## src/rtl/serial_word_transmitter_pkg.sv

```systemverilog
// Shared definitions for the serial word transmitter: FSM state encoding,
// default sizing constants shared with the receive side, counter width helper.
package serial_word_transmitter_pkg;

    localparam int DATA_W_DEF     = 16;
    localparam int DEPTH_LOG2_DEF = 6;
    localparam int CLK_DIV_DEF    = 4;

    typedef enum logic [1:0] {
        ST_IDLE = 2'd0,
        ST_LOAD = 2'd1,
        ST_LOW  = 2'd2,
        ST_HIGH = 2'd3
    } tx_state_e;

    // Width of a counter that runs 0..n-1; never narrower than one bit.
    function automatic int cnt_width(input int n);
        return (n > 1) ? $clog2(n) : 1;
    endfunction

endpackage

```

## src/rtl/serial_word_transmitter_sync_fifo.sv

```systemverilog
// Single-clock first-word-fall-through FIFO with registered level and ready flag.
// The head word is always visible on rd_data while level is non-zero.
module sync_fifo
    import serial_word_transmitter_pkg::*;
#(
    parameter int DATA_W     = DATA_W_DEF,
    parameter int DEPTH_LOG2 = DEPTH_LOG2_DEF
) (
    input  logic                  clk,
    input  logic                  rst,
    input  logic [DATA_W-1:0]     wr_data,
    input  logic                  wr_valid,
    output logic                  wr_ready,
    input  logic                  pop,
    output logic [DATA_W-1:0]     rd_data,
    output logic [DEPTH_LOG2:0]   level
);

    localparam int                  DEPTH      = 2 ** DEPTH_LOG2;
    localparam logic [DEPTH_LOG2:0] FULL_LEVEL = (DEPTH_LOG2 + 1)'(DEPTH);
    localparam logic [DEPTH_LOG2:0] LVL_ONE    = (DEPTH_LOG2 + 1)'(1);
    localparam logic [DEPTH_LOG2-1:0] PTR_ONE  = DEPTH_LOG2'(1);

    logic [DATA_W-1:0]     mem [DEPTH];
    logic [DEPTH_LOG2-1:0] wr_ptr;
    logic [DEPTH_LOG2-1:0] rd_ptr;
    logic [DEPTH_LOG2:0]   level_q;
    logic [DEPTH_LOG2:0]   level_n;
    logic                  ready_q;
    logic                  push;
    logic                  pop_ok;

    assign push   = wr_valid && ready_q;
    assign pop_ok = pop && (level_q != '0);

    // NOTE: every signal written here gets a default first, so no latch can be inferred.
    always_comb begin
        level_n = level_q;
        if (push && !pop_ok)
            level_n = level_q + LVL_ONE;
        else if (!push && pop_ok)
            level_n = level_q - LVL_ONE;
    end

    // NOTE: sequential state uses non-blocking assignments so every flop samples pre-edge values.
    always_ff @(posedge clk or posedge rst) begin
        if (rst) begin
            wr_ptr  <= '0;
            rd_ptr  <= '0;
            level_q <= '0;
            ready_q <= 1'b1;
        end else begin
            if (push)
                wr_ptr <= wr_ptr + PTR_ONE;
            if (pop_ok)
                rd_ptr <= rd_ptr + PTR_ONE;
            level_q <= level_n;
            ready_q <= (level_n != FULL_LEVEL);
        end
    end

    // NOTE: storage is deliberately not reset; pointers and level alone define what is valid.
    always_ff @(posedge clk) begin
        if (push)
            mem[wr_ptr] <= wr_data;
    end

    assign rd_data  = mem[rd_ptr];
    assign level    = level_q;
    assign wr_ready = ready_q;

endmodule

```

## src/rtl/serial_word_transmitter.sv

```systemverilog
// Return-path serializer: FIFO-buffered 16-bit words shifted out LSB-first with a divided shift clock.
// Define TX_FRAME_SYNC_EN to add the tx_frame output marking bit 0 of every word.
module serial_word_transmitter
    import serial_word_transmitter_pkg::*;
#(
    parameter int DATA_W     = DATA_W_DEF,
    parameter int DEPTH_LOG2 = DEPTH_LOG2_DEF,
    parameter int CLK_DIV    = CLK_DIV_DEF
) (
    input  logic                  clk,
    input  logic                  rst,
    input  logic [DATA_W-1:0]     wr_data,
    input  logic                  wr_valid,
    output logic                  wr_ready,
    input  logic                  tx_req,
    output logic                  tx_clk,
    output logic                  tx_serial,
    output logic                  tx_busy,
`ifdef TX_FRAME_SYNC_EN
    output logic                  tx_frame,
`endif
    output logic [DEPTH_LOG2:0]   fifo_level
);

    localparam int              BIT_W   = cnt_width(DATA_W);
    localparam int              DIV_W   = cnt_width(CLK_DIV);
    localparam logic [BIT_W-1:0] BIT_ONE = BIT_W'(1);
    localparam logic [DIV_W-1:0] DIV_ONE = DIV_W'(1);

    tx_state_e         state_q, state_n;
    logic [DATA_W-1:0] shift_q, shift_n;
    logic [BIT_W-1:0]  bit_q, bit_n;
    logic [DIV_W-1:0]  div_q, div_n;
    logic              tx_clk_q, tx_clk_n;
    logic              serial_q, serial_n;
    logic              busy_q, busy_n;
`ifdef TX_FRAME_SYNC_EN
    logic              frame_q, frame_n;
`endif

    logic [DATA_W-1:0]   fifo_rd_data;
    logic [DEPTH_LOG2:0] level;
    logic                pop;
    logic                div_last;
    logic                bit_last;
    logic                start_ok;

    sync_fifo #(
        .DATA_W     (DATA_W),
        .DEPTH_LOG2 (DEPTH_LOG2)
    ) u_fifo (
        .clk      (clk),
        .rst      (rst),
        .wr_data  (wr_data),
        .wr_valid (wr_valid),
        .wr_ready (wr_ready),
        .pop      (pop),
        .rd_data  (fifo_rd_data),
        .level    (level)
    );

    assign pop      = (state_q == ST_LOAD);
    assign div_last = (div_q == DIV_W'(CLK_DIV - 1));
    assign bit_last = (bit_q == BIT_W'(DATA_W - 1));
    // tx_req is only consulted here, i.e. at word boundaries.
    assign start_ok = tx_req && (level != '0);

    always_ff @(posedge clk or posedge rst) begin
        if (rst)
            state_q <= ST_IDLE;
        else
            state_q <= state_n;
    end

    always_comb begin
        state_n = state_q;
        unique case (state_q)
            ST_IDLE: if (start_ok) state_n = ST_LOAD;
            ST_LOAD: state_n = ST_LOW;
            ST_LOW:  if (div_last) state_n = ST_HIGH;
            ST_HIGH: if (div_last) state_n = bit_last ? (start_ok ? ST_LOAD : ST_IDLE) : ST_LOW;
            default: state_n = ST_IDLE;
        endcase
    end

    // Next values of the registered outputs, aligned with the state they belong to.
    always_comb begin
        shift_n  = shift_q;
        serial_n = serial_q;
        bit_n    = bit_q;
        div_n    = '0;
        unique case (state_q)
            ST_LOAD: begin
                shift_n  = fifo_rd_data;
                serial_n = fifo_rd_data[0];
                bit_n    = '0;
            end
            ST_LOW: begin
                if (!div_last) div_n = div_q + DIV_ONE;
            end
            ST_HIGH: begin
                if (!div_last) begin
                    div_n = div_q + DIV_ONE;
                end else if (!bit_last) begin
                    bit_n    = bit_q + BIT_ONE;
                    shift_n  = shift_q >> 1;
                    serial_n = shift_q[1];
                end
            end
            default: ;
        endcase
        tx_clk_n = (state_n == ST_HIGH);
        busy_n   = (state_n != ST_IDLE);
`ifdef TX_FRAME_SYNC_EN
        frame_n  = ((state_n == ST_LOW) || (state_n == ST_HIGH)) && (bit_n == '0);
`endif
    end

    always_ff @(posedge clk or posedge rst) begin
        if (rst) begin
            shift_q  <= '0;
            bit_q    <= '0;
            div_q    <= '0;
            tx_clk_q <= 1'b0;
            serial_q <= 1'b0;
            busy_q   <= 1'b0;
`ifdef TX_FRAME_SYNC_EN
            frame_q  <= 1'b0;
`endif
        end else begin
            shift_q  <= shift_n;
            bit_q    <= bit_n;
            div_q    <= div_n;
            tx_clk_q <= tx_clk_n;
            serial_q <= serial_n;
            busy_q   <= busy_n;
`ifdef TX_FRAME_SYNC_EN
            frame_q  <= frame_n;
`endif
        end
    end

    assign tx_clk     = tx_clk_q;
    assign tx_serial  = serial_q;
    assign tx_busy    = busy_q;
    assign fifo_level = level;
`ifdef TX_FRAME_SYNC_EN
    assign tx_frame   = frame_q;
`endif

endmodule

```

## config.mk

```make
export PLATFORM = asap7
export DESIGN_NAME = serial_word_transmitter
export DESIGN_NICKNAME = d
export VERILOG_FILES = /design/src/rtl/serial_word_transmitter_pkg.sv /design/src/rtl/serial_word_transmitter_sync_fifo.sv /design/src/rtl/serial_word_transmitter.sv
export SDC_FILE = /design/constraint.sdc
export NUM_CORES = 1
export LEC_CHECK = 0
export BUFFER_PORTS_ARGS = -buffer_cell BUFx2_ASAP7_75t_R
export CORE_MARGIN = 1
export CORE_UTILIZATION = 67
export CORNER = WC
export DETAILED_ROUTE_END_ITERATION = 8
export PLACE_DENSITY = 0.86
export SLEW_MARGIN = 20
export SYNTH_ARGS = -nofsm -noshare
export SYNTH_HDL_FRONTEND = slang
export SYNTH_SLANG_ARGS = --single-unit
```

## constraint.sdc

```tcl
# times in ps, capacitances in fF
create_clock -name clk -period 1153 [get_ports clk]
set_clock_uncertainty 10 [all_clocks]
set_input_delay 345.9 -clock clk [delete_from_list [all_inputs] [get_ports clk]]
set_output_delay 345.9 -clock clk [all_outputs]
set_load 0.5 [all_outputs]
```

# Yosys cells after proc, flatten, opt, wreduce, memory -nomap -nowiden
# Memories as Yosys holds them, arrays and structs flattened.
# Cells that the tools add are included.
[word_totals]
regBits = 47
inputBits = 20
output_inout_bits = 11
mem_bits_ro = 0
latch_bits = 0
word_cells = 61
ram_bits = 1024
memories = 1
[op_classes]
n_mux = 21
n_shift = 0
order_cmp = 0
n_div = 0
n_eq_ne = 9
n_reduce_logical = 13
bitwise = 0
addsub = 6
mul = 0
[memory_table]
columns = ["name", "words", "width", "rd", "rd_clocked_by_memory_dff", "wr", "line_no", "source"]
rows = [
  ["u_fifo.mem", 64, 16, 1, 0, 1, "serial_word_transmitter_sync_fifo.sv:24", "logic [DATA_W-1:0] mem [DEPTH];"],
]
[ops]
columns = ["op", "n"]
rows = [
  ["2-to-1 mux 16 bit", 2],
  ["case mux 16 bit (2 select lines)", 1],
  ["2-to-1 mux 7 bit", 2],
  ["adder 6 x 1 -> 6 bit, second input constant", 2],
  ["2-to-1 mux 2 bit", 6],
  ["equality test 2 bit, second input constant", 4],
  ["2-to-1 mux 4 bit", 2],
  ["case mux 2 bit (4 select lines)", 1],
  ["case mux 4 bit (2 select lines)", 1],
  ["adder 7 x 1 -> 7 bit, second input constant", 1],
  ["inequality test 7 bit, second input constant", 1],
  ["nonzero test 7 bit", 1],
  ["subtractor 7 x 1 -> 7 bit, second input constant", 1],
  ["logical AND 1 bit", 5],
  ["2-to-1 mux 1 bit", 5],
  ["adder 4 x 1 -> 4 bit, second input constant", 1],
  ["equality test 4 bit, second input constant", 1],
  ["inequality test 2 bit, second input constant", 2],
  ["nonzero test 2 bit", 2],
  ["AND reduction 3 bit", 1],
  ["adder 2 x 1 -> 2 bit, second input constant", 1],
  ["equality test 2 x 1 -> 1 bit, second input constant", 1],
  ["zero test 1 bit", 2],
  ["zero test 2 bit", 1],
  ["2 further kinds", 2],
]

# Depth between registers and ports, before layout
# Gate-level depths: netlist of run 1.
[depth]
depth_word = 7
mapped_depth = 12

# By module
# Synthesis of run 1 repeated with hierarchy kept, for this count alone.
[unflattened]
cells_unflattened = 5582
area_unflattened_um2 = 713.910
[modules_own_cells]
columns = ["mod", "seq_area_each_um2", "cells_each", "n_inst", "area_per_inst_um2"]
rows = [
  ["sync_fifo", 306.180, 5437, 1, 693.060],
  ["serial_word_transmitter", 9.856, 145, 1, 20.849],
]

# Worst setup path after synthesis of run 1
# OpenSTA, ideal clock, no wires.
[synth_path]
path_kind = "in2reg"
start = "input port wr_valid"
end = "memory u_fifo.mem[47][0] (netlist bit)"
t_arrival_ps = 672.5
cell_stages = 7
setup_time_ps = 29.0
n_path_buf = 2
setup_slack_ps = 441.6
cell_sequence = "NAND2x1 > OR4x1 > OR2x2 > BUFx2 > NOR2x1 > BUFx2 > AO21x1"
[synth_between]
elab_chain_len = 3
[synth_rtl]
columns = ["item", "line_no", "source"]
rows = [
  ["start: declaration", "serial_word_transmitter.sv:13", "input logic wr_valid,"],
  ["logical AND 1 bit", "serial_word_transmitter_sync_fifo.sv:33", "assign push = wr_valid && ready_q;"],
  ["2-to-1 mux 1 bit", "serial_word_transmitter_sync_fifo.sv:64", "if (push)"],
  ["2-to-1 mux 1 bit (implied by the code)", "serial_word_transmitter_sync_fifo.sv:65", "mem[wr_ptr] <= wr_data;"],
  ["end: declaration", "serial_word_transmitter_sync_fifo.sv:24", ""],
]
# No other way between the ends.

# Worst setup path in the final report of run 1
[layout_path]
start = "register u_fifo.rd_ptr[1]"
end = "register shift_q[5]"
[layout_between]
elab_chain_len = 2
[layout_rtl]
columns = ["item", "line_no", "source"]
rows = [
  ["start: declaration", "serial_word_transmitter_sync_fifo.sv:26", "logic [DEPTH_LOG2-1:0] rd_ptr;"],
  ["start signal: assignment", "serial_word_transmitter_sync_fifo.sv:56", "rd_ptr <= rd_ptr + PTR_ONE;"],
  ["memory read (64 x 16 bit)", "-", ""],
  ["case mux 16 bit (2 select lines)", "serial_word_transmitter.sv:92", "unique case (state_q)"],
  ["end signal: assignment", "serial_word_transmitter.sv:131", "shift_q <= shift_n;"],
  ["end: declaration", "serial_word_transmitter.sv:31", "logic [DATA_W-1:0] shift_q, shift_n;"],
]
# No other way between the ends.
# A chain may end at the register's enable or synchronous reset.

==> reports/summary.txt, run 1 <==
STATUS
------------------------------------------------------------------------------------------
Status                                                                        finished clean

STA
------------------------------------------------------------------------------------------
Fmax                                                                              1232 MHz
Slew at the pin closest to its max-slew limit                                     257.0 ps
RSZ-0062 raised after global routing                                                 false
Period minus WS final                                                             811.4 ps
Share of the clock period used by the worst path                                    70.37%
Worst slew margin                                                                   19.69%
Final hold violations                                                                    0
Setup total negative slack                                                            0 ps
Number of pins with negative max-slew slack in the final report                          0
Final number of setup-violating endpoints                                                0

DETAILED ROUTING
------------------------------------------------------------------------------------------
WL M2                                                                             5.287 mm
Routed wirelength normalized by instance count                                    2.766 um
Residual antenna-violating net count after detailed routing                              0
Length of routed M3 wiring                                                        7.431 mm
Length of the first detailed-routing pass in iterations                                  4
Final routed wirelength across all metal layers                                   15.54 mm
M4 routed WL                                                                      2.477 mm
Via/cell ratio                                                                       8.482
DRC Markers                                                                              0
Total number of vias                                                                47,660
Drt first-iter violations                                                            1,296

PLACE
------------------------------------------------------------------------------------------
Placed wire-length estimate after detailed placement                              9.278 mm
Global placement routability congestion                                             0.6287
Number of port buffers                                                                  30
Placed cells                                                                         5,467

SETUP PATH
------------------------------------------------------------------------------------------
List of cells traversed by the critical path                                  INVx3 > AND2x2 > BUFx6f > OA211x2 > OR4x1 > OA211x2 > OR4x1 > AOI221x1
Critical path's slowest cell                                                  DFFASRHQNx1_ASAP7_75t_R
Critical Path Sink Type                                                           register
Peak per-stage delay on the critical path                                           133 ps
Reg2Reg Capture Point                                                         shift_q[5]$_DFFE_PP0P_
Maximum fanout encountered on the critical timing path                                  66
Buffering stage count on the worst path with inverters included                          2
Cell class contributing the biggest share of worst-path delay                 simple AND/OR/NAND/NOR gates
CP Capture Point                                                              shift_q[5]$_DFFE_PP0P_
Number of logic stages on the critical path including buffering                          8
Required time of the critical path                                                 1256 ps
R2R cell count                                                                           8
Critical path launch point type                                                   register
Origin of the critical flop-to-flop path                                      u_fifo.rd_ptr[1]$_DFFE_PP0P_
Arrival time of data at the critical path endpoint                                  915 ps
Worst reg-to-reg setup slack                                                        342 ps
Timing startpoint of the critical path                                        u_fifo.rd_ptr[1]$_DFFE_PP0P_
Crit path kind                                                                register to register

POWER AND IR DROP
------------------------------------------------------------------------------------------
Switching component of the power                                                0.001247 W
Cell area power density                                                        5639 nW/um2
Cell Int Power                                                                  0.002834 W
Combinational power share                                                            38.3%
Sequential cell fraction of total power                                              46.4%
Clock group share of total power                                                     15.3%
Switching portion of total power                                                    30.50%
Highest ir drop seen on vdd                                                       3.678 mV
Leakage power                                                                      8659 nW

CLOCK TREE
------------------------------------------------------------------------------------------
TritonCTS buffer count                                                                  56
Number of cells upsized or downsized after cts                                           0
Setup bufs post-CTS                                                                      0
Total number of clock tree sinks                                                     1,070
TritonCTS clock tree                                                                  done
Cell chosen for the clock root                                                BUFx8_ASAP7_75t_R
H-Tree Depth                                                                             2
Worst-skew pair later-pin latency                                                   164 ps
Hold Buf Count CTS                                                                       0
Maximum buffer depth of the clock tree                                                   3
Clock edge transition at the registers on the reported setup and hold paths          26 ps

LOGIC SYNTHESIS
------------------------------------------------------------------------------------------
Sequential-to-total area share from yosys stat                                      44.45%
Xor-xnor portion of the synthesized cell area                                      0.4286%
Distinct cell type count after synthesis                                                41
Synthesis Warnings                                                                       1
Flop and latch count out of synthesis                                                1,070
Syn Std Cell Area                                                                711.0 um2
Compound-cell area share of the yosys netlist                                       24.79%
Largest family of logic cells by synthesized area                             compound AO/OA/AOI/OAI gates
Mean cell area of the mapped netlist                                            0.1282 um2
Gate count of the mapped netlist                                                     5,546
Fraction of synthesis flops using an asynchronous set or reset pin                  4.299%
Synthesized-area fraction occupied by adder cells                                       0%
Simple-gate area share of the yosys netlist                                         23.35%
Flip-flop cell with the highest count after synthesis                         DFFHQNx1_ASAP7_75t_R

MIN PATH
------------------------------------------------------------------------------------------
Hold Crit Start                                                               bit_q[3]$_DFFE_PP0P_
Hold Crit Class                                                               register to register

FLOORPLAN
------------------------------------------------------------------------------------------
Die Y-Extent                                                                      34.58 um
Area of the die                                                                   1196 um2
Overall die width                                                                 34.58 um
Core region area                                                                  1053 um2
Initial core utilization                                                            67.51%
Row Count                                                                              120
I/O pin total                                                                           31

FINISH
------------------------------------------------------------------------------------------
Highest-count cells in the layout ignoring fill and taps                      AO21x1_ASAP7_75t_R, NOR2x1_ASAP7_75t_R, DFFHQNx1_ASAP7_75t_R
Synth-to-layout area growth                                                         2.014%
Post-layout net count                                                                5,294
Most frequent standard cell in the layout excluding fill and tap cells        AO21x1_ASAP7_75t_R
Total area of sequential cells                                                   316.0 um2
Cell Count, Final, Fillers Out                                                       5,619
Fraction of final layout cells sized beyond drive strength 1                        19.39%
Count of antenna diodes in the layout                                                    0
Number of filler instances in the final layout                                       5,105
Multi-input gate area in the final layout                                        345.3 um2

GLOBAL ROUTE
------------------------------------------------------------------------------------------
Wire length of the first global-routing pass                                      23.10 mm
Number of global-route vias before repair                                           41,260
Leftover overflow at the end of global routing                                           0
Global router's overall resource usage                                              15.17%
Pin count of the biggest net entering global routing                                    92

RUN
------------------------------------------------------------------------------------------
Max-cap violations                                                                       0

-- worst min path at each step --
stage                                       to  slack (ps)  cells past startpoint
after floorplan           bit_q[3]$_DFFE_PP0P_          70                      1
after global placement    bit_q[3]$_DFFE_PP0P_          73                      1
after detailed placement  bit_q[3]$_DFFE_PP0P_          76                      1
after CTS                 bit_q[3]$_DFFE_PP0P_          76                      1
after global routing      bit_q[3]$_DFFE_PP0P_          79                      1
final                     bit_q[3]$_DFFE_PP0P_          77                      1
-- power by group through the flow --
stage               clock network, W  registers [W]  logic (W)
floorplan                          0        0.00190    0.00142
finish                      0.000627        0.00190    0.00156
detailed placement                 0        0.00192    0.00153
CTS                         0.000624        0.00190    0.00154
global route                0.000650        0.00192    0.00163
global placement                   0        0.00192    0.00151
-- worst register-to-register path: stages (launching register included) --
cell and delay (ps):
DFFASRHQNx1_ASAP7_75t_R 133, INVx3_ASAP7_75t_R 87, AND2x2_ASAP7_75t_R 86, BUFx6f_ASAP7_75t_R 65, OA211x2_ASAP7_75t_R 147, OR4x1_ASAP7_75t_R 76, OA211x2_ASAP7_75t_R 70, OR4x1_ASAP7_75t_R 63
AOI221x1_ASAP7_75t_R 27
-- Yosys cell counts (all sizes together) (17+ instances only) --
| library cell | instances | area share [%] |
|---|---|---|
| AO221 | 17 | 0.35 |
| OR4 | 40 | 0.57 |
| INV | 229 | 1.4 |
| OA21 | 24 | 0.34 |
| DFFASRHQN | 46 | 2.5 |
| BUF | 527 | 5.6 |
| OAI21 | 28 | 0.46 |
| OR2 | 76 | 0.94 |
| NOR2 | 1038 | 13 |
| AO22 | 70 | 1.3 |
| AO21 | 1332 | 16 |
| AND2 | 341 | 4.2 |
| OR3 | 102 | 1.3 |
| XNOR2 | 17 | 0.38 |
| AND3 | 44 | 0.54 |
| NAND2 | 225 | 2.8 |
| OA211 | 282 | 4.6 |
| DFFHQN | 1024 | 42 |
-- through the flow --
stage               hold slack, ps  worst slack (ps)  power, W  util, %  cell area (um2)
global route                 79.11             330.3  0.004200    68.87            725.3
detailed placement           76.14             300.5  0.003453    65.64            691.3
floorplan                    70.19             441.6  0.003321        -            713.0
global placement             73.46             306.4  0.003429    65.64            691.3
CTS                          76.17             361.3  0.004058    67.94            715.5
finish                       77.18             341.6  0.004090    68.87            725.3
-- cells by family after synthesis --
logic type             count (synthesis)
AND/OR/NAND/NOR                     1885
AO/OA/AOI/OAI                       1815
flip-flops                          1070
buffers and inverters                756
XOR/XNOR                              19
other                                  1
-- flip-flops by register name, indices dropped and copies added, names as in the netlist --
signal	cells
tx_busy	1
state_q	2
div_q	2
u_fifo.level	7
shift_q	16
u_fifo.wr_ptr	6
u_fifo.mem	1024
tx_clk	1
u_fifo.wr_ready	1
bit_q	4
u_fifo.rd_ptr	6
-- area by class of cell --
cell class              count  area share [%]
flip-flops and latches   1070           43.57
clock inverters            10          0.1548
tie cells                  46          0.2774
inverters                 229           1.403
well taps                 301           1.210
multi-input cells        3719           47.61
clock buffers              92           3.182
repair buffers            152           2.593
-- metal layers --
layer,GRT usage (%),share of wire [%]
M2,36.88,34
M3,30.77,48
M4,4.318,16
M5,2.128,2.0
M6,0,0.19
M7,0,0
Power figures use the tool's default switching activity.
==> run 2: changes to the inputs <==
Settings changed: ABC_AREA set to 1, CORE_UTILIZATION 67 to 57, PLACE_DENSITY 0.86 to 0.78.
Clock period 1153 ps to 680 ps, I/O delays scaled along.
==> reports/summary.txt, run 2 <==
STATUS
------------------------------------------------------------------------------------------
Status                                                                        finished clean

DETAILED ROUTING
------------------------------------------------------------------------------------------
Length of the first detailed-routing pass in iterations                                  4
Total number of vias                                                                51,210
DRC Markers                                                                              0
Residual antenna-violating net count after detailed routing                              0
Drt first-iter violations                                                            1,042
Final routed wirelength across all metal layers                                   17.66 mm
Routed wirelength normalized by instance count                                    2.867 um
Via/cell ratio                                                                       8.315

FINISH
------------------------------------------------------------------------------------------
Count of antenna diodes in the layout                                                    0
Post-layout net count                                                                5,797
Total area of sequential cells                                                   316.0 um2
Synth-to-layout area growth                                                         3.307%
Cell Count, Final, Fillers Out                                                       6,159
Fraction of final layout cells sized beyond drive strength 1                        18.64%
Number of filler instances in the final layout                                       6,581
Largest register FFs                                                                 1,024
Largest register by flop count                                                  u_fifo.mem
Multi-input gate area in the final layout                                        369.7 um2
Highest-count cells in the layout ignoring fill and taps                      DFFHQNx1_ASAP7_75t_R, AO21x1_ASAP7_75t_R, NOR2x1_ASAP7_75t_R
Most frequent standard cell in the layout excluding fill and tap cells        DFFHQNx1_ASAP7_75t_R

FLOORPLAN
------------------------------------------------------------------------------------------
Overall die width                                                                 38.26 um
Row Count                                                                              133
Initial core utilization                                                            57.68%
I/O pin total                                                                           31
Core region area                                                                  1299 um2
Die Y-Extent                                                                      38.26 um
Area of the die                                                                   1464 um2

SETUP PATH
------------------------------------------------------------------------------------------
Origin of the critical flop-to-flop path                                      u_fifo.rd_ptr[0]$_DFFE_PP0P_
Timing startpoint of the critical path                                        u_fifo.rd_ptr[0]$_DFFE_PP0P_
Crit path kind                                                                register to register
Reg2Reg Capture Point                                                         shift_q[15]$_DFFE_PP0P_
Required time of the critical path                                                  787 ps
Maximum fanout encountered on the critical timing path                                  44
Critical path launch point type                                                   register
Worst reg-to-reg setup slack                                                         22 ps
Critical Path Sink Type                                                           register
Arrival time of data at the critical path endpoint                                  766 ps
R2R cell count                                                                          11

GLOBAL ROUTE
------------------------------------------------------------------------------------------
Leftover overflow at the end of global routing                                           0
Global router's overall resource usage                                              14.05%
Number of global-route vias before repair                                           44,190
Wire length of the first global-routing pass                                      25.83 mm
Pin count of the biggest net entering global routing                                    84

LOGIC SYNTHESIS
------------------------------------------------------------------------------------------
Gate count of the mapped netlist                                                     5,950
Flop and latch count out of synthesis                                                1,070
Mean cell area of the mapped netlist                                            0.1260 um2
Ranking of synthesized cells by instance count                                DFFHQNx1_ASAP7_75t_R, AO21x1_ASAP7_75t_R, NOR2x1_ASAP7_75t_R
Fraction of synthesis flops using an asynchronous set or reset pin                  4.299%
Main area contributors after synthesis                                        DFFHQNx1_ASAP7_75t_R, AO21x1_ASAP7_75t_R, NOR2x1_ASAP7_75t_R, OA21x2_ASAP7_75t_R, NAND2x1_ASAP7_75t_R
Yosys top cell area share                                                           39.84%
Sequential-to-total area share from yosys stat                                      42.17%
Library cell with the largest summed area after synthesis                     DFFHQNx1_ASAP7_75t_R
Synthesis Warnings                                                                       1
Syn Std Cell Area                                                                749.4 um2
Distinct cell type count after synthesis                                                35
Most repeated cell in the gate-level netlist after synthesis                  DFFHQNx1_ASAP7_75t_R
Flip-flop cell with the highest count after synthesis                         DFFHQNx1_ASAP7_75t_R

STA
------------------------------------------------------------------------------------------
Fmax                                                                              1519 MHz
Worst slew margin                                                                   18.54%
Period minus WS final                                                             658.3 ps
Share of the clock period used by the worst path                                    96.80%
Number of pins with negative max-slew slack in the final report                          0
Final number of setup-violating endpoints                                                0
Setup total negative slack                                                            0 ps
RSZ-0062 raised after global routing                                                 false
Slew at the pin closest to its max-slew limit                                     260.7 ps
Final hold violations                                                                    0

POWER AND IR DROP
------------------------------------------------------------------------------------------
Cell area power density                                                        6631 nW/um2
Leakage power                                                                      9999 nW
Highest ir drop seen on vdd                                                       3.024 mV

PLACE
------------------------------------------------------------------------------------------
Placed cells                                                                         6,043
Placed wire-length estimate after detailed placement                              10.59 mm
Global placement routability congestion                                             0.5887
Number of port buffers                                                                  30

CLOCK TREE
------------------------------------------------------------------------------------------
TritonCTS clock tree                                                                  done
Total number of clock tree sinks                                                     1,070
Maximum buffer depth of the clock tree                                                   3
Cell chosen for the clock root                                                BUFx8_ASAP7_75t_R
Setup bufs post-CTS                                                                      0
Clock edge transition at the registers on the reported setup and hold paths          28 ps
TritonCTS buffer count                                                                  57
H-Tree Depth                                                                             2
Number of cells upsized or downsized after cts                                           0
Hold Buf Count CTS                                                                       0
Worst-skew pair later-pin latency                                                   162 ps

RUN
------------------------------------------------------------------------------------------
Max-cap violations                                                                       0

MIN PATH
------------------------------------------------------------------------------------------
Hold Crit Class                                                               input pin to async pin

run 2: changes by cell type after synthesis, moves of 197 or more:
| cell | change |
|---|---|
| OAI21x1_ASAP7_75t_R | +285 |
| AO21x1_ASAP7_75t_R | -471 |
| OA21x2_ASAP7_75t_R | +601 |
| NAND2x1_ASAP7_75t_R | +441 |
| AOI21x1_ASAP7_75t_R | +197 |
| OA211x2_ASAP7_75t_R | -282 |
| AND2x2_ASAP7_75t_R | -299 |
| NOR2x1_ASAP7_75t_R | -234 |
| INVx1_ASAP7_75t_R | +348 |
run 2: cell type report:
type                            instances  area share [%]
Clock inverter                         15          0.1864
Timing Repair Buffer                  234           3.271
Tie cell                               46          0.2599
Clock buffer                           93           3.075
Tap cell                              333           1.254
Multi-Input combinational cell       3788           47.76
Sequential cell                      1070           40.82
Inverter                              580           3.377
run 2: stage by stage:
stage	total power, W	area (um2)	hold slack (ps)	util, %	setup WS [ps]
after floorplan	0.003902	751.4	83.56	-	110.6
after global placement	0.004046	746.2	85.47	57.44	21.30
after detailed placement	0.004065	746.5	85.14	57.46	20.25
after CTS	0.005116	771.8	54.16	59.40	44.08
after global routing	0.005261	774.2	56.29	59.59	18.08
final	0.005133	774.2	63.67	59.59	21.74
run 2: worst max-delay path: stages (launching register included):
cell	delay, ps
DFFASRHQNx1_ASAP7_75t_R	138
BUFx2_ASAP7_75t_R	56
BUFx6f_ASAP7_75t_R	29
BUFx24_ASAP7_75t_R	41
BUFx16f_ASAP7_75t_R	49
AO21x1_ASAP7_75t_R	49
AO21x1_ASAP7_75t_R	40
AOI21x1_ASAP7_75t_R	23
AOI21x1_ASAP7_75t_R	24
NAND2x1_ASAP7_75t_R	51
AOI21x1_ASAP7_75t_R	35
OAI21x1_ASAP7_75t_R	25
run 2: worst max path at each step:
| stage | endpoint | slack (ps) | cells after the start |
|---|---|---|---|
| global placement | u_fifo.mem[2][9]$_DFFE_PP_ | 21 | 7 |
| detailed placement | u_fifo.mem[2][9]$_DFFE_PP_ | 20 | 7 |
| floorplan | u_fifo.mem[4][0]$_DFFE_PP_ | 111 | 8 |
| finish | shift_q[15]$_DFFE_PP0P_ | 22 | 11 |
| global route | shift_q[12]$_DFFE_PP0P_ | 18 | 12 |
| CTS | shift_q[12]$_DFFE_PP0P_ | 44 | 10 |
run 2: power breakdown:
part / total (W) / internal [W] / switching (W)
logic: 0.00149 / 0.000761 / 0.000721
clock network: 0.00110 / 0.000580 / 0.000515
registers: 0.00255 / 0.00230 / 0.000247
run 2: layer usage:
metal,vias to the layer above,wire [um],global-route usage [%],share of wire (%)
M2,28630,6289,34.60,36
M6,0,1,0,0.0057
M5,2,300,1.854,1.7
M7,-,0,0,0
M4,213,2523,3.129,14
M1,18850,-,-,-
M3,3520,8545,28.80,48
run 2: cells by family after synthesis:
family	count (synthesis)	share of synthesized area, %
buffers and inverters	1091	8.488
flip-flops	1070	42.17
XOR/XNOR	15	0.3210
AND/OR/NAND/NOR	1588	18.71
AO/OA/AOI/OAI	2185	30.31
other	1	0.005836
==> run 3: changes to the inputs <==
Settings changed: ABC_AREA 1 to unset.
==> reports/summary.txt, run 3 (synthesized netlist as in run 1, its figures left out) <==
STA
------------------------------------------------------------------------------------------
Worst slew margin                                                                   15.83%
RSZ-0062 raised after global routing                                                 false
Final hold violations                                                                    0
Worst setup slack after layout                                                    22.67 ps
Setup total negative slack                                                            0 ps
Slew at the pin closest to its max-slew limit                                     269.3 ps
Period minus WS final                                                             657.3 ps
Number of pins with negative max-slew slack in the final report                          0
Share of the clock period used by the worst path                                    96.67%
Final number of setup-violating endpoints                                                0
Fmax                                                                              1521 MHz

MIN PATH
------------------------------------------------------------------------------------------
Hold Crit Class                                                               register to register

SETUP PATH
------------------------------------------------------------------------------------------
Peak per-stage delay on the critical path                                           137 ps
Critical path launch point type                                                   register
Required time of the critical path                                                  820 ps
Crit path kind                                                                register to register
Maximum fanout encountered on the critical timing path                                  38
Critical Path Sink Type                                                           register
Arrival time of data at the critical path endpoint                                  797 ps
Critical path's slowest cell                                                  DFFASRHQNx1_ASAP7_75t_R
List of cells traversed by the critical path                                  BUFx6f > BUFx5 > OA211x2 > OR3x1 > AO33x2 > OR4x1 > OA211x2
Most Frequent Cell on Critical Path                                           OA211x2_ASAP7_75t_R

FINISH
------------------------------------------------------------------------------------------
Post-layout net count                                                                5,428
Number of filler instances in the final layout                                       6,162
Count of antenna diodes in the layout                                                    0
Largest register FFs                                                                 1,024
Most frequent standard cell in the layout excluding fill and tap cells        AO21x1_ASAP7_75t_R
Largest register by flop count                                                  u_fifo.mem
Total area of sequential cells                                                   316.0 um2
Synth-to-layout area growth                                                         4.042%
Multi-input gate area in the final layout                                        345.3 um2
Highest-count cells in the layout ignoring fill and taps                      AO21x1_ASAP7_75t_R, NOR2x1_ASAP7_75t_R, DFFHQNx1_ASAP7_75t_R
Fraction of final layout cells sized beyond drive strength 1                        21.43%
Cell Count, Final, Fillers Out                                                       5,782

CLOCK TREE
------------------------------------------------------------------------------------------
Hold Buf Count CTS                                                                       0
Maximum buffer depth of the clock tree                                                   3
Total number of clock tree sinks                                                     1,070
Clock edge transition at the registers on the reported setup and hold paths          27 ps
Cell chosen for the clock root                                                BUFx8_ASAP7_75t_R
TritonCTS clock tree                                                                  done
Worst-skew pair later-pin latency                                                   165 ps
Setup bufs post-CTS                                                                      0
TritonCTS buffer count                                                                  57
Number of cells upsized or downsized after cts                                           0
H-Tree Depth                                                                             2

STATUS
------------------------------------------------------------------------------------------
Status                                                                        finished clean

RUN
------------------------------------------------------------------------------------------
Max-cap violations                                                                       0

DETAILED ROUTING
------------------------------------------------------------------------------------------
Via/cell ratio                                                                       8.312
Final routed wirelength across all metal layers                                   16.26 mm
Drt first-iter violations                                                            1,254
Residual antenna-violating net count after detailed routing                              0
Routed wirelength normalized by instance count                                    2.813 um
Length of the first detailed-routing pass in iterations                                  4
Total number of vias                                                                48,060
DRC Markers                                                                              0

PLACE
------------------------------------------------------------------------------------------
Placed wire-length estimate after detailed placement                              10.47 mm
Global placement routability congestion                                             0.6189
Placed cells                                                                         5,675
Post-Place Worst Slack                                                            51.68 ps
Number of port buffers                                                                  30

POWER AND IR DROP
------------------------------------------------------------------------------------------
Leakage power                                                                      8945 nW
Cell area power density                                                        9541 nW/um2
Highest ir drop seen on vdd                                                       3.784 mV

FLOORPLAN
------------------------------------------------------------------------------------------
I/O pin total                                                                           31
Area of the die                                                                   1393 um2
Die Y-Extent                                                                      37.32 um
Initial core utilization                                                            57.45%
Overall die width                                                                 37.32 um
Core region area                                                                  1238 um2
Row Count                                                                              130

GLOBAL ROUTE
------------------------------------------------------------------------------------------
Number of global-route vias before repair                                           42,080
Wire length of the first global-routing pass                                      24.09 mm
Leftover overflow at the end of global routing                                           0
Pin count of the biggest net entering global routing                                    61
Global router's overall resource usage                                              13.66%

run 3: metal layers:
layer / share of wire (%) / track usage [%] / vias up / wire, um
M1: - / - / 18190 / -
M2: 36 / 33.42 / 26300 / 5841
M3: 48 / 27.92 / 3315 / 7803
M4: 14 / 3.526 / 238 / 2313
M5: 1.7 / 1.611 / 17 / 277
M6: 0.15 / 0 / 4 / 25
M7: 0.012 / 0 / - / 2
run 3: layout make-up:
cell class | instances | area share, %
multi-input cells | 3719 | 46.68
flip-flops and latches | 1070 | 42.72
repair buffers | 285 | 4.066
clock buffers | 90 | 3.307
inverters | 229 | 1.378
well taps | 326 | 1.285
clock inverters | 17 | 0.2897
tie cells | 46 | 0.2720
run 3: worst max-delay path, delay by kind of cell, from the launching register on:
kind / cells / cell delay (ps)
AOI/OAI and AO/OA: 3 / 221
buffers and inverters: 2 / 134
DFF: 1 / 137
and+or+nand+nor: 2 / 114
run 3: final timing paths:
kind	slack, ps	cells past startpoint	startpoint	endpoint
hold reg to reg	75	1	bit_q[3]$_DFFE_PP0P_	bit_q[3]$_DFFE_PP0P_
setup / recovery	23	7	u_fifo.rd_ptr[1]$_DFFE_PP0P_	shift_q[0]$_DFFE_PP0P_
setup reg to reg	23	7	u_fifo.rd_ptr[1]$_DFFE_PP0P_	shift_q[0]$_DFFE_PP0P_
max in group asynchronous	408	3	rst	shift_q[0]$_DFFE_PP0P_
hold / removal	75	1	bit_q[3]$_DFFE_PP0P_	bit_q[3]$_DFFE_PP0P_
min in group asynchronous	86	2	rst	tx_busy$_DFF_PP0_
run 3: per-stage QoR:
step / hold WS [ps] / area, um2 / util (%) / power, W
after floorplan: 70.19 / 713.0 / - / 0.005625
after global routing: 75.14 / 739.8 / 59.77 / 0.007255
after CTS: 74.73 / 739.8 / 59.77 / 0.007033
after global placement: 73.41 / 713.2 / 57.62 / 0.005904
after detailed placement: 75.09 / 713.2 / 57.62 / 0.005934
final: 74.53 / 739.8 / 59.77 / 0.007058
run 3: report_power, final:
part	switching (W)	internal, W	total (W)
Combinational	0.00115	0.00156	0.00271
Sequential	0.000483	0.00273	0.00322
Clock	0.000520	0.000611	0.00113
Total	0.00215	0.00490	0.00706
